==> src/rtl/display_pkg.sv <==
// Shared definitions for the 4-digit 7-segment display scan logic.
// Scan-state encoding, digit count, anode-off pattern and the leading-zero mask helper.
package display_pkg;

  typedef enum logic [1:0] {
    ST_IDLE = 2'd0,
    ST_DEAD = 2'd1,
    ST_ON   = 2'd2
  } scan_state_t;

  localparam int NUM_DIGITS = 4;
  localparam logic [NUM_DIGITS-1:0] ANODE_OFF = 4'b1111;

  // Digit i (i >= 1) is blankable when it and every more significant nibble are zero.
  function automatic logic [NUM_DIGITS-1:0] lz_blank_mask(
    input logic [4*NUM_DIGITS-1:0] value
  );
    logic [NUM_DIGITS-1:0] mask;
    logic                  zero_above;
    mask       = '0;
    zero_above = 1'b1;
    for (int i = NUM_DIGITS - 1; i >= 1; i--) begin
      zero_above = zero_above && (value[4*i +: 4] == 4'd0);
      mask[i]    = zero_above;
    end
    return mask;
  endfunction

endpackage

==> src/rtl/scan_slot_timer.sv <==
// Per-digit slot timer: counts 0..PRESCALE-1 while run is high and flags the
// last dead-time cycle and the last cycle of the slot.
module scan_slot_timer #(
  parameter int PRESCALE    = 100000,
  parameter int DEAD_CYCLES = 1000
) (
  input  logic clk,
  input  logic rst_n,
  input  logic run,
  output logic dead_end,
  output logic slot_end
);

  localparam int CW = $clog2(PRESCALE);
  localparam logic [CW-1:0] SLOT_LAST = CW'(PRESCALE - 1);

  logic [CW-1:0] cnt_q;

  assign slot_end = run && (cnt_q == SLOT_LAST);

  // NOTE: sequential state uses non-blocking (<=) so every flop samples pre-edge values.
  always_ff @(posedge clk or negedge rst_n) begin
    if (!rst_n) begin
      cnt_q <= '0;
    end else if (!run || slot_end) begin
      cnt_q <= '0;
    end else begin
      cnt_q <= cnt_q + CW'(1);
    end
  end

  // With no dead time the slot opens directly in ON, so there is no dead boundary to flag.
  generate
    if (DEAD_CYCLES == 0) begin : g_no_dead
      assign dead_end = 1'b0;
    end else begin : g_dead
      localparam logic [CW-1:0] DEAD_LAST = CW'(DEAD_CYCLES - 1);
      assign dead_end = run && (cnt_q == DEAD_LAST);
    end
  endgenerate

endmodule

==> src/rtl/display_scan_ctrl.sv <==
// Time-multiplexed scan controller for a 4-digit 7-segment display with
// frame-synchronous double buffering, anode dead-time and leading-zero blanking.
module display_scan_ctrl
  import display_pkg::*;
#(
  parameter int PRESCALE    = 100000,
  parameter int DEAD_CYCLES = 1000
) (
  input  logic        clk,
  input  logic        rst_n,
  input  logic [15:0] value_in,
  input  logic        value_load,
  input  logic        disp_en,
  input  logic        blank_lz,
  output logic [3:0]  nib0,
  output logic [3:0]  nib1,
  output logic [3:0]  nib2,
  output logic [3:0]  nib3,
  output logic [1:0]  sel,
  output logic [3:0]  an_n,
  output logic        load_ack,
  output logic        frame_done
);

  localparam scan_state_t SLOT_START = (DEAD_CYCLES == 0) ? ST_ON : ST_DEAD;
  localparam logic [1:0]  LAST_DIGIT = 2'(NUM_DIGITS - 1);

  scan_state_t state_q, state_d;
  logic [1:0]  sel_q, sel_d;
  logic [3:0]  an_n_q, an_n_d;
  logic [15:0] active_q, active_d;
  logic [15:0] shadow_q, shadow_d;
  logic        pending_q, pending_d;
  logic        load_ack_q, load_ack_d;
  logic        frame_done_q, frame_done_d;
  logic        commit;
  logic        run;
  logic        dead_end;
  logic        slot_end;
  logic [NUM_DIGITS-1:0] blank_mask;

  assign run = disp_en && (state_q != ST_IDLE);

  scan_slot_timer #(
    .PRESCALE    (PRESCALE),
    .DEAD_CYCLES (DEAD_CYCLES)
  ) u_timer (
    .clk      (clk),
    .rst_n    (rst_n),
    .run      (run),
    .dead_end (dead_end),
    .slot_end (slot_end)
  );

  // NOTE: every always_comb output gets a default first, so no path can infer a latch.
  always_comb begin
    state_d      = state_q;
    sel_d        = sel_q;
    frame_done_d = 1'b0;
    if (!disp_en) begin
      state_d = ST_IDLE;
      sel_d   = '0;
    end else begin
      unique case (state_q)
        ST_IDLE: begin
          state_d = SLOT_START;
          sel_d   = '0;
        end
        ST_DEAD: begin
          if (dead_end) state_d = ST_ON;
        end
        ST_ON: begin
          if (slot_end) begin
            state_d      = SLOT_START;
            sel_d        = sel_q + 2'd1;
            frame_done_d = (sel_q == LAST_DIGIT);
          end
        end
        default: state_d = ST_IDLE;
      endcase
    end
  end

  // Commit only at a frame boundary or while dark, so a frame never mixes two values.
  assign commit = frame_done_d || ((state_q == ST_IDLE) && pending_q);

  always_comb begin
    active_d   = active_q;
    shadow_d   = shadow_q;
    pending_d  = pending_q;
    load_ack_d = 1'b0;
    if (value_load) shadow_d = value_in;
    if (commit && (pending_q || value_load)) begin
      active_d   = value_load ? value_in : shadow_q;
      pending_d  = 1'b0;
      load_ack_d = 1'b1;
    end else if (value_load) begin
      pending_d = 1'b1;
    end
  end

  // Mask follows the value that will be active, so it flips only together with a commit.
  assign blank_mask = blank_lz ? lz_blank_mask(active_d) : '0;

  always_comb begin
    an_n_d = ANODE_OFF;
    if ((state_d == ST_ON) && !blank_mask[sel_d]) an_n_d[sel_d] = 1'b0;
  end

  // NOTE: display buffers are ordinary flops, so they take the async reset too; a
  // reset therefore also drops any pending load.
  always_ff @(posedge clk or negedge rst_n) begin
    if (!rst_n) begin
      state_q      <= ST_IDLE;
      sel_q        <= '0;
      an_n_q       <= ANODE_OFF;
      active_q     <= '0;
      shadow_q     <= '0;
      pending_q    <= 1'b0;
      load_ack_q   <= 1'b0;
      frame_done_q <= 1'b0;
    end else begin
      state_q      <= state_d;
      sel_q        <= sel_d;
      an_n_q       <= an_n_d;
      active_q     <= active_d;
      shadow_q     <= shadow_d;
      pending_q    <= pending_d;
      load_ack_q   <= load_ack_d;
      frame_done_q <= frame_done_d;
    end
  end

  assign nib0       = active_q[3:0];
  assign nib1       = active_q[7:4];
  assign nib2       = active_q[11:8];
  assign nib3       = active_q[15:12];
  assign sel        = sel_q;
  assign an_n       = an_n_q;
  assign load_ack   = load_ack_q;
  assign frame_done = frame_done_q;

endmodule

==> config.mk <==
export PLATFORM = ihp-sg13g2
export DESIGN_NAME = display_scan_ctrl
export DESIGN_NICKNAME = d
export VERILOG_FILES = /design/src/rtl/display_pkg.sv /design/src/rtl/scan_slot_timer.sv /design/src/rtl/display_scan_ctrl.sv
export SDC_FILE = /design/constraint.sdc
export NUM_CORES = 1
export LEC_CHECK = 0
export BUFFER_PORTS_ARGS = -buffer_cell sg13g2_buf_2
export CORE_MARGIN = 20
export CORE_UTILIZATION = 44
export CTS_BUF_LIST = sg13g2_buf_8
export CTS_CLUSTER_DIAMETER = 120
export DETAILED_ROUTE_END_ITERATION = 16
export HOLD_SLACK_MARGIN = 0.06
export PLACE_DENSITY_LB_ADDON = 0.08
export SYNTH_ARGS = -nofsm -noshare
export SYNTH_HDL_FRONTEND = slang
export SYNTH_SLANG_ARGS = --single-unit
==> constraint.sdc <==
create_clock -name clk -period 3.1 [get_ports clk]
set_input_delay 0.155 -clock clk [delete_from_list [all_inputs] [get_ports clk]]
set_output_delay 0.155 -clock clk [all_outputs]
set_load 0.01 [all_outputs]
== Word level (Yosys, flattened, before mapping) ==
Index checks and enable logic that the tools add are counted.
Word-level totals
  input bits: 21
  output and inout bits: 24
  word-level logic and storage cells: 63
  register bits: 60
Operators by class
  reduce and logical (&&, ||, !) cells: 20
  magnitude comparators: 2
  add/subtract/negate cells: 2
  bitwise logic cells: 1
  eq/ne operators: 6
  mux-type cells: 22
Operator list (number)
  $mux W16: 2
  $add A17 B1 Y17 const B: 1
  $eq A17 B10 Y1 const B: 1
  $eq A17 B17 Y1 const B: 1
  $mux W17: 1
  $logic_not A4 Y1: 3
  $mux W2: 5
  $logic_and A1 B1 Y1: 9
  $mux W1: 8
  $mux W4: 2
  $eq A2 B2 Y1 const B: 3
  $pmux W2 S3: 1
  $not A4 Y4: 1
  $pmux W2 S2: 1
  $reduce_bool A2 Y1: 2
  $logic_or A1 B1 Y1: 3
  $lt A2 B3 Y1 const B: 1
  $add A2 B1 Y2 const B: 1
  $bmux W1 S2: 1
  $demux W1 S2: 1
  $eq A2 B1 Y1 const B: 1
  $ge A2 B1 Y1 const B: 1
  $logic_not A1 Y1: 2
  $logic_not A2 Y1: 1

== Longest topological paths before layout ==
Gate-level depths: netlist of the first run.
  word-level depth: 18
  depth in mapped cells: 7
  depth with buffers taken out: 6

== Modules after synthesis ==
Synthesis of the first run repeated with hierarchy kept, for this count alone.
Unflattened totals
  cells, all modules: 223
  area, all modules: 5042.1 um^2
Modules (own cells, without submodules)
  display_scan_ctrl: area each 3280.4 um^2, sequential area each 2106.5 um^2, instances 1, cells an instance 128
  scan_slot_timer: area each 1761.8 um^2, sequential area each 832.8 um^2, instances 1, cells an instance 95

== Worst setup path after synthesis of the first run ==
No wires, ideal clock.
  kind: register to register
  from: register u_timer.cnt_q[0]
  to: register an_n_q[2], in the netlist an_n[2]
  path buffers: 1
  arrival: 1.239 ns
  path slack: 1.727 ns
  data required time: 2.966 ns
  cell stages (with the launch flop): 8
  clock period less this slack: 1.373 ns
  library setup time: 0.134 ns
  cells stage by stage: dfrbpq_1 -> and4_2 -> nand4_1 -> nor4_1 -> o21ai_1 -> buf_4 -> and3_1 -> nor4_2
Between the ends
  word-level cells in the longest chain between the ends: 17
  elaborated cells between the ends (all ways): 35
  those cells by class: order compare (2); eq/ne (3); mux (17); bitwise (1); reduce/logical (12)
RTL lines
  start, declared: line scan_slot_timer.sv:17  | logic [CW-1:0] cnt_q;
  start signal, assigned: line scan_slot_timer.sv:28  | cnt_q <= cnt_q + CW'(1);
  $eq A17 B17 Y1: line scan_slot_timer.sv:19  | assign slot_end = run && (cnt_q == SLOT_LAST);
  $logic_and A1 B1 Y1: line scan_slot_timer.sv:19
  $mux W1: line display_scan_ctrl.sv:73  | if (slot_end) begin
  $mux W1: line display_scan_ctrl.sv:64  | unique case (state_q)
  $mux W1: line display_scan_ctrl.sv:60  | if (!disp_en) begin
  $logic_or A1 B1 Y1: line display_scan_ctrl.sv:85  | assign commit = frame_done_d || ((state_q == ST_IDLE) && pending_q);
  $logic_and A1 B1 Y1: line display_scan_ctrl.sv:93  | if (commit && (pending_q || value_load)) begin
  $mux W16: line display_scan_ctrl.sv:93
  $logic_not A4 Y1: line display_pkg.sv:23  | zero_above = zero_above && (value[4*i +: 4] == 4'd0);
  $logic_and A1 B1 Y1 (2 in a row): line display_pkg.sv:23
  $mux W4: line display_scan_ctrl.sv:103  | assign blank_mask = blank_lz ? lz_blank_mask(active_d) : '0;
  $bmux W1 S2: line display_scan_ctrl.sv:107  | if ((state_d == ST_ON) && !blank_mask[sel_d]) an_n_d[sel_d] = 1'b0;
  $mux W1 (implied by the code): line display_scan_ctrl.sv:107
  $logic_not A1 Y1: line display_scan_ctrl.sv:107
  $logic_and A1 B1 Y1: line display_scan_ctrl.sv:107
  $mux W4 *: line display_scan_ctrl.sv:107
  end signal, assigned: line display_scan_ctrl.sv:125  | an_n_q <= an_n_d;
  end, declared: line display_scan_ctrl.sv:30  | logic [3:0] an_n_q, an_n_d;
Mark *: on every way between the ends. The rest lies on a longest branch, timed or not. The select of a mux whose other input is x is not followed.
A chain may end at the register's enable or synchronous reset.

== Worst setup path after layout of the first run ==
  from: register u_timer.cnt_q[0]
  to: register active_q[9]
Between the ends
  word-level cells in the longest chain between the ends: 8
RTL lines
  $eq A17 B17 Y1: line scan_slot_timer.sv:19
  $logic_and A1 B1 Y1: line scan_slot_timer.sv:19
  $mux W1: line display_scan_ctrl.sv:73
  $mux W1: line display_scan_ctrl.sv:64
  $mux W1: line display_scan_ctrl.sv:60
  $logic_or A1 B1 Y1: line display_scan_ctrl.sv:85
  $logic_and A1 B1 Y1: line display_scan_ctrl.sv:93
  $mux W16: line display_scan_ctrl.sv:93
  net active_d[9]: line display_scan_ctrl.sv:31  | logic [15:0] active_q, active_d;
  end signal, assigned: line display_scan_ctrl.sv:126  | active_q <= active_d;
  end, declared: line display_scan_ctrl.sv:31
The timed path passes the listed nets, and every way through them passes these cells.

==> impl_metrics.ini, run 1 <==
[outcome]
outcome = complete, but fails checks
violations = fanout limit

[floorplanning]
io_pins = 45
coreArea_mm2 = 0.0107
die-area_mm2 = 0.0210
die_w_um = 145
dieHeight_um = 145
tap_cells = 0
start_util = 0.454
num_rows = 27

[sta]
finalHoldViolations = 0
rsz0062_at_grt = no
finalCritPeriodShare = 0.569
relSlewSlack = 0.841
tightestPinTransition_ns = 0.398
fmax_mhz = 567
post-route-min-period_ns = 1.76
drv_fanout = 1
fin_ws_ns = 1.34
setup_viol = 0
maxSlewViolCount = 0
setup_tns_ns = 0
skew_ns = 0.00320

[setup_path]
arrival_ns = 1.87
critPathCaptureType = flop
path_max_fanout = 7
start_kind = flop
critPathRequiredTime_ns = 3.20
crit_type = reg2reg

[layout]
antenna_cells = 0
multiInputGateArea_mm2 = 0.00179
fillCellCount = 598
seqCellArea_mm2 = 0.00294
drive_gt1_frac = 0.211
nNetsFinal = 322
syn_to_final_growth_pct = 18.4

[grt]
grt_overflow_total = 0
antenna_found_initial = 0
gr-usage-metal3 = 0.0839
grt_busiest_layer = Metal2
grt_pass1_wl_um = 12700
first_global_vias = 1981
track_usage = 0.0554
grt_max_degree = 17
grt.metal2_usage = 0.145
grt_use_metal4 = 0

[route]
vias_per_cell = 5.96
dr.pass1.iters = 4
routed_wirelength_um = 8040
drc = 0
wl_per_cell_um = 26.5
dr.first_iter.drc_count = 95
vias = 1805
drtAntennaViolNets = 0

[pwr]
p_seq_frac = 0.602
p_sw_frac = 0.161
p_clk_frac = 0.318
peakVddDrop_uv = 2000
combPwrFrac = 0.079
p_per_area_mw_per_mm2 = 336
internal_power_mw = 1.62
p_sw_mw = 0.311
p_leak_nw = 339

[synthesis]
syn_area_per_cell_um2 = 21.5
syn_area_mm2 = 0.00485
synth_warnings = 1
synth_ff_type = dfrbpq_1
synth_cell_type_count = 28
syn_nets = 247
ys_ff_latch = 60
syn_inst = 226
seq_area_frac_synth = 0.606

[cts]
cts_root_buf = buf_8
cts_resized = 0
path_clk_slew_ns = 0.03
cts_setup_buffers = 0
cts.path.max_buffers = 2
clk_latency_ns = 0.22
ctsHoldBuffers = 0
cts_buffers = 17
cts_tree = built
cts_sinks = 60
htree_levels = 4

[placement]
place.gp.congestion = 0.543
numPortBuffers = 44
post-place-ws_ns = 1.35
hpwl_um = 6270

[hold_path]
min_path_type = in2reg

[flow_run]
maxCapViolCount = 0
## cell usage in the layout, fill, tap and decap left out, drive strengths merged, types with 2 or more instances in the layout
master  count
nand2      11
nor2       26
a21oi       2
o21ai       7
buf        80
dfrbpq     60
or2         2
nor4       12
or3         2
mux2       33
nand4       5
nand3       7
and3        4
and4        5
nor2b       2
nor3        4
inv        13
and2        6
nand2b      3
xnor2       6
xor2       10
## critical path: stages (launching register included)
cell and delay (ns):
dfrbpq_1 0.21, and4_2 0.23, nand4_1 0.24, nor4_1 0.19
o21ai_1 0.25, buf_1 0.20, buf_1 0.16, mux2_1 0.15
## power by group through the flow
stage | clock network (mW) | logic (mW) | registers (mW)
6_report | 0.614 | 0.153 | 1.16
2_1_floorplan | 0 | 0.0705 | 1.17
3_5_place_dp | 0 | 0.156 | 1.17
4_1_cts | 0.626 | 0.158 | 1.16
3_3_place_gp | 0 | 0.155 | 1.17
5_1_grt | 0.657 | 0.170 | 1.17
## metal layers
layer,vias up,wire length (µm)
Metal5,-,0
Metal4,0,21
Metal3,6,3340
Metal2,801,4680
Metal1,998,-
## cell families (layout without fill, tap and decap cells)
group,count (synthesis),count (layout),synth area share
simple gates,91,91,0.180
flops,60,60,0.606
xor+xnor,16,16,0.0479
buf+inv,16,93,0.0239
mux,33,33,0.123
compound gates,10,10,0.0191
## synth_stat cells, types with 2 or more instances
library cell,n,share of area
buf_1,4,0.0060
buf_4,2,0.0060
xor2_1,10,0.030
and3_1,4,0.010
nor2b_1,2,0.0037
or3_1,2,0.0052
nor4_1,10,0.022
inv_1,9,0.010
dfrbpq_1,60,0.61
a21oi_1,2,0.0037
nand2b_1,3,0.0056
and2_1,6,0.011
and4_1,4,0.012
or2_1,2,0.0037
mux2_1,33,0.12
nand4_1,5,0.011
nor4_2,2,0.0090
nand2_1,11,0.016
nand3_1,7,0.013
nor3_1,4,0.0075
nor2_1,26,0.039
o21ai_1,7,0.013
xnor2_1,6,0.018
## state kept, by name, indices dropped and copies added (netlist names), 2 cells and up
register       count
u_timer.cnt_q     17
active_q          16
shadow_q          16
an_n               4
sel                2
state_q            2
## area by class of cell
cell class,count,area share
multi-input cells,150,0.312
clock buffers,17,0.0698
repair buffers,63,0.0935
clock inverters,4,0.00379
inverters,9,0.00853
flip-flops and latches,60,0.512
## worst paths after layout
path | startpoint | endpoint | slack (ns) | cells after the start
max in group asynchronous | rst_n | active_q[5] | 2.28 | 4
worst min register to register | u_timer.cnt_q[0] | u_timer.cnt_q[0] | 0.30 | 1
worst max register to register | u_timer.cnt_q[0] | active_q[9] | 1.34 | 7
min in group asynchronous | rst_n | sel[1] | 0.15 | 1
worst min-delay path | disp_en | state_q[1] | 0.13 | 2
worst max-delay path | u_timer.cnt_q[0] | active_q[9] | 1.34 | 7
## stage by stage
stage          std cells  total power [mW]   util  area, µm²  hold slack [ns]
2_1_floorplan        226              1.24      -       4850            0.242
3_3_place_gp         282              1.33  0.498       5320            0.293
5_1_grt              303              2.00  0.538       5740            0.121
3_5_place_dp         282              1.33  0.498       5320            0.298
4_1_cts              303              1.95  0.538       5740            0.122
6_report             303              1.93  0.538       5740            0.132
(Power assumes the default switching activity.)
==> run 2: changes to the inputs <==
==> constraint.sdc (replaced) <==
create_clock -name clk -period 1.5 [get_ports clk]
set_input_delay 0.075 -clock clk [delete_from_list [all_inputs] [get_ports clk]]
set_output_delay 0.075 -clock clk [all_outputs]
set_load 0.01 [all_outputs]
==> impl_metrics.ini, run 2 (synthesis results as in run 1) <==
[sta]
post-route-min-period_ns = 1.39
whs_ns = 0.0792
setup_viol = 0
fmax_mhz = 717
relSlewSlack = 0.896
skew_ns = 0.00390
drv_fanout = 1
rsz0062_at_grt = no
maxSlewViolCount = 0
finalCritPeriodShare = 0.930
setup_tns_ns = 0
tightestPinTransition_ns = 0.260
finalHoldViolations = 0

[floorplanning]
dieHeight_um = 145
num_rows = 27
tap_cells = 0
die_w_um = 145
io_pins = 45
die-area_mm2 = 0.0210
start_util = 0.454
coreArea_mm2 = 0.0107

[setup_path]
start_kind = flop
critPathCaptureType = flop
arrival_ns = 1.50
crit_type = reg2reg
path_max_fanout = 8
critPathRequiredTime_ns = 1.60

[route]
route.metal4.wl_um = 188
dr.first_iter.drc_count = 91
metal3WireLength_um = 3430
routed_wirelength_um = 8620
drc = 0
metal2Wirelength_um = 5000
vias = 1934
wl_per_cell_um = 26.6
dr.pass1.iters = 4
vias_per_cell = 5.97
drtAntennaViolNets = 0

[pwr]
combPwrFrac = 0.084
p_sw_mw = 0.660
p_sw_frac = 0.164
internal_power_mw = 3.36
p_total_mw = 4.02
peakVddDrop_uv = 4910
p_per_area_mw_per_mm2 = 672
p_leak_nw = 331
p_seq_frac = 0.597
p_clk_frac = 0.319

[layout]
syn_to_final_growth_pct = 23.2
nNetsFinal = 343
largest_reg_flops = 17
fillCellCount = 577
top_register = u_timer.cnt_q
antenna_cells = 0
most-common-layout-cells = dfrbpq_1 (60), buf_2 (47), mux2_1 (33), buf_1 (29), nor2_1 (26)
top_regs = u_timer.cnt_q: 17 flops, active_q: 16 flops, shadow_q: 16 flops
final_common_cell = dfrbpq_1
drive_gt1_frac = 0.216
fin_util = 0.560

[cts]
path_clk_slew_ns = 0.03
htree_levels = 4
cts_tree = built
cts_sinks = 60
cts.path.max_buffers = 2
cts_buffers = 17
clk_latency_ns = 0.22
cts_root_buf = buf_8

[placement]
hpwl_um = 6480
numPortBuffers = 44
place.gp.congestion = 0.541

[grt]
grt_overflow_total = 0
track_usage = 0.0599
antenna_found_initial = 0
first_global_vias = 2055
grt_max_degree = 17
grt_pass1_wl_um = 13800

[flow_run]
maxCapViolCount = 0

[outcome]
outcome = complete, but fails checks
violations = fanout limit

[hold_path]
min_path_type = in2reg
run 2: cell count changes in the layout (fill, tap and decap cells not counted), sizes merged:
cell | previous run | this run
buf | 80 | 96
dlygate4sd3 | 0 | 5
run 2: path summary, 6_finish.rpt:
kind | from | endpoint | cells after the start | slack [ns]
max | u_timer.cnt_q[2] | active_q[5] | 8 | 0.11
min | value_in[3] | shadow_q[3] | 2 | 0.08
max reg2reg | u_timer.cnt_q[2] | active_q[5] | 8 | 0.11
min in group asynchronous | rst_n | u_timer.cnt_q[3] | 1 | 0.12
max in group asynchronous | rst_n | active_q[0] | 3 | 0.92
min reg2reg | active_q[2] | active_q[2] | 1 | 0.32
run 2: cell type report:
cell class / instances / area [µm²] / share of cell area
repair buffers: 84 / 771 / 0.129
flip-flops and latches: 60 / 2940 / 0.492
inverters: 9 / 49.0 / 0.00820
multi-input cells: 150 / 1790 / 0.300
clock buffers: 17 / 401 / 0.0671
clock inverters: 4 / 21.8 / 0.00364
run 2: metal layers:
layer   global-route usage  vias to the layer above  share of wire
Metal5                   0                        -              0
Metal3              0.0848                       21           0.40
Metal2               0.165                      875           0.58
Metal1                   -                     1038              -
Metal4                   0                        0          0.022
run 2: metrics by stage:
step | setup slack (ns) | instances | area, µm²
2_1_floorplan | 0.127 | 226 | 4850
3_3_place_gp | 0.152 | 295 | 5440
3_5_place_dp | 0.105 | 295 | 5440
4_1_cts | 0.0862 | 321 | 5950
5_1_grt | 0.00379 | 324 | 5980
6_report | 0.105 | 324 | 5980
run 2: power groups by stage:
stage	registers (mW)	logic [mW]	clock network [mW]
4_1_cts	2.40	0.341	1.31
2_1_floorplan	2.43	0.146	0
6_report	2.40	0.337	1.28
3_3_place_gp	2.42	0.331	0
5_1_grt	2.41	0.369	1.38
3_5_place_dp	2.42	0.332	0
run 2: timing repair:
| action | in CTS | in global routing |
|---|---|---|
| endpoints found under the setup margin | 0 | 19 |
| resized for setup | 0 | 0 |
| hold endpoints to repair | 7 | 0 |
| hold buffers | 5 | 0 |
| setup buffers | 0 | 3 |
run 2: critical path, stage by stage, from the launching register on:
cell      delay [ns]
dfrbpq_1        0.20
and4_2          0.20
nand4_1         0.13
buf_1           0.10
nor4_1          0.17
o21ai_1         0.11
buf_4           0.11
buf_2           0.12
mux2_1          0.14
==> run 3: changes to the inputs <==
--- a/config.mk
+++ b/config.mk
@@ -5,12 +5,14 @@
 export SDC_FILE = /design/constraint.sdc
 export NUM_CORES = 1
 export LEC_CHECK = 0
-export BUFFER_PORTS_ARGS = -buffer_cell sg13g2_buf_2
+export CELL_PAD_IN_SITES_DETAIL_PLACEMENT = 2
+export CELL_PAD_IN_SITES_GLOBAL_PLACEMENT = 2
 export CORE_MARGIN = 20
-export CORE_UTILIZATION = 44
+export CORE_UTILIZATION = 40
 export CTS_BUF_LIST = sg13g2_buf_8
 export CTS_CLUSTER_DIAMETER = 120
 export DETAILED_ROUTE_END_ITERATION = 16
+export DONT_BUFFER_PORTS = 1
 export HOLD_SLACK_MARGIN = 0.06
 export PLACE_DENSITY_LB_ADDON = 0.08
 export SYNTH_ARGS = -nofsm -noshare
==> constraint.sdc (replaced) <==
create_clock -name clk -period 1.12 [get_ports clk]
set_input_delay 0.056 -clock clk [delete_from_list [all_inputs] [get_ports clk]]
set_output_delay 0.056 -clock clk [all_outputs]
set_load 0.01 [all_outputs]
==> impl_metrics.ini, run 3 (synthesis results as in run 1) <==
[sta]
drv_fanout = 1
maxSlewViolCount = 0
finalCritPeriodShare = 1.29
relSlewSlack = 0.890
rsz0062_at_grt = yes
setup_tns_ns = -8.00
fin_ws_ns = -0.321
post-route-min-period_ns = 1.44
skew_ns = 0.00564
whs_ns = -0.0663
tightestPinTransition_ns = 0.277
fmax_mhz = 694
setup_viol = 43
finalHoldViolations = 60

[placement]
numPortBuffers = 0
place.gp.congestion = 0.535
postPlaceCellArea_mm2 = 0.00522
hpwl_um = 7350

[floorplanning]
die-area_mm2 = 0.0225
num_rows = 28
start_util = 0.417
coreArea_mm2 = 0.0116
tap_cells = 0
die_w_um = 150
dieHeight_um = 150
io_pins = 45

[layout]
syn_to_final_growth_pct = 34.3
top_regs = u_timer.cnt_q: 17 flops, active_q: 16 flops, shadow_q: 16 flops
drive_gt1_frac = 0.188
final_common_cell = dfrbpq_1
antenna_cells = 0
largest_reg_flops = 17
nNetsFinal = 349
top_register = u_timer.cnt_q
finalInstanceArea_mm2 = 0.00651
most-common-layout-cells = dfrbpq_1 (57), buf_1 (40), mux2_1 (33), dlygate4sd3_1 (32)
fin_util = 0.560

[pwr]
p_leak_nw = 365
p_total_mw = 5.51
peakVddDrop_uv = 8960
p_per_area_mw_per_mm2 = 847

[route]
drtAntennaViolNets = 0
routed_wirelength_um = 11300
dr.pass1.iters = 4
wl_per_cell_um = 33.2
drc = 0
vias = 2091
dr.first_iter.drc_count = 106
vias_per_cell = 6.13

[setup_path]
reg2reg_slack_ns = -0.32
worstReg2RegStart = u_timer.cnt_q[1]
r2r-end = an_n[1]
start_kind = flop
path_max_fanout = 3
crit_type = reg2reg
critPathRequiredTime_ns = 1.21
critPathCaptureType = flop
reg2reg_depth = 9
arrival_ns = 1.53

[cts]
cts_buffers = 17
cts.path.max_buffers = 2
cts_tree = built
clk_latency_ns = 0.22
cts_sinks = 60
ctsHoldBuffers = 32
htree_levels = 4
path_clk_slew_ns = 0.03
cts_root_buf = buf_8

[grt]
grt_pass1_wl_um = 17100
grt_max_degree = 61
antenna_found_initial = 0
track_usage = 0.0709
grt_overflow_total = 0
first_global_vias = 2314

[outcome]
outcome = complete, but fails checks
violations = hold timing, fanout limit, setup timing

[hold_path]
min_path_type = in2async

[flow_run]
maxCapViolCount = 0
==> run 3: cell types whose count changed in the layout (fill, tap and decap cells not counted), sizes merged <==
cell,previous run,this run
dlygate4sd3,5,32
buf,96,75
inv,13,24
==> run 3: where the power goes <==
part / switching [mW] / internal [mW] / total [mW]
clock network: 0.697 / 1.14 / 1.84
registers: 0.143 / 3.14 / 3.28
logic: 0.123 / 0.269 / 0.393
==> run 3: area by class of cell <==
class / instances / area [µm²]
Clock inverter: 15 / 81.6
Sequential cell: 60 / 2940
Fill cell: 662 / 5120
Clock buffer: 17 / 401
Inverter: 9 / 54.4
Timing Repair Buffer: 90 / 1140
Multi-Input combinational cell: 150 / 1890
==> run 3: worst max-delay path, stage by stage (launching register included) <==
cell and delay [ns]:
dfrbpq_2 0.19, and4_2 0.19, nand4_1 0.15, buf_2 0.13, buf_1 0.07, o21ai_1 0.12, a21oi_2 0.10, nand3b_1 0.13
buf_4 0.10, nor4_2 0.13
==> run 3: how the worst max path moves through the flow <==
stage | startpoint | endpoint | slack (ns) | cells past startpoint
CTS | u_timer.cnt_q[2] | an_n[1] | -0.20 | 7
global route | u_timer.cnt_q[1] | an_n[1] | -0.41 | 9
finish | u_timer.cnt_q[1] | an_n[1] | -0.32 | 9
floorplan | u_timer.cnt_q[2] | an_n[2] | -0.17 | 7
detailed placement | u_timer.cnt_q[11] | an_n[1] | -0.22 | 7
global placement | u_timer.cnt_q[11] | an_n[2] | -0.14 | 7
==> run 3: what timing repair did <==
item | CTS | global route
hold endpoints to repair | 87 | 60
endpoints found under the setup margin | 41 | 43
setup buffers | 6 | 8
gates resized for setup | 17 | 12
pin swaps | 21 | 7
==> run 3: stage by stage <==
stage               instances  hold WS [ns]  worst slack, ns
floorplan                 226         0.143           -0.171
global placement          267         0.147           -0.141
detailed placement        267         0.150           -0.220
CTS                       335       -0.0571           -0.195
global route              341       -0.0774           -0.413
finish                    341       -0.0663           -0.321
==> run 3: per-layer routing <==
metal	routed length [µm]	global-route usage	vias up
Metal1	-	-	1058
Metal2	6310	0.185	1015
Metal3	4940	0.108	18
Metal4	73	0	0
Metal5	0	0	-
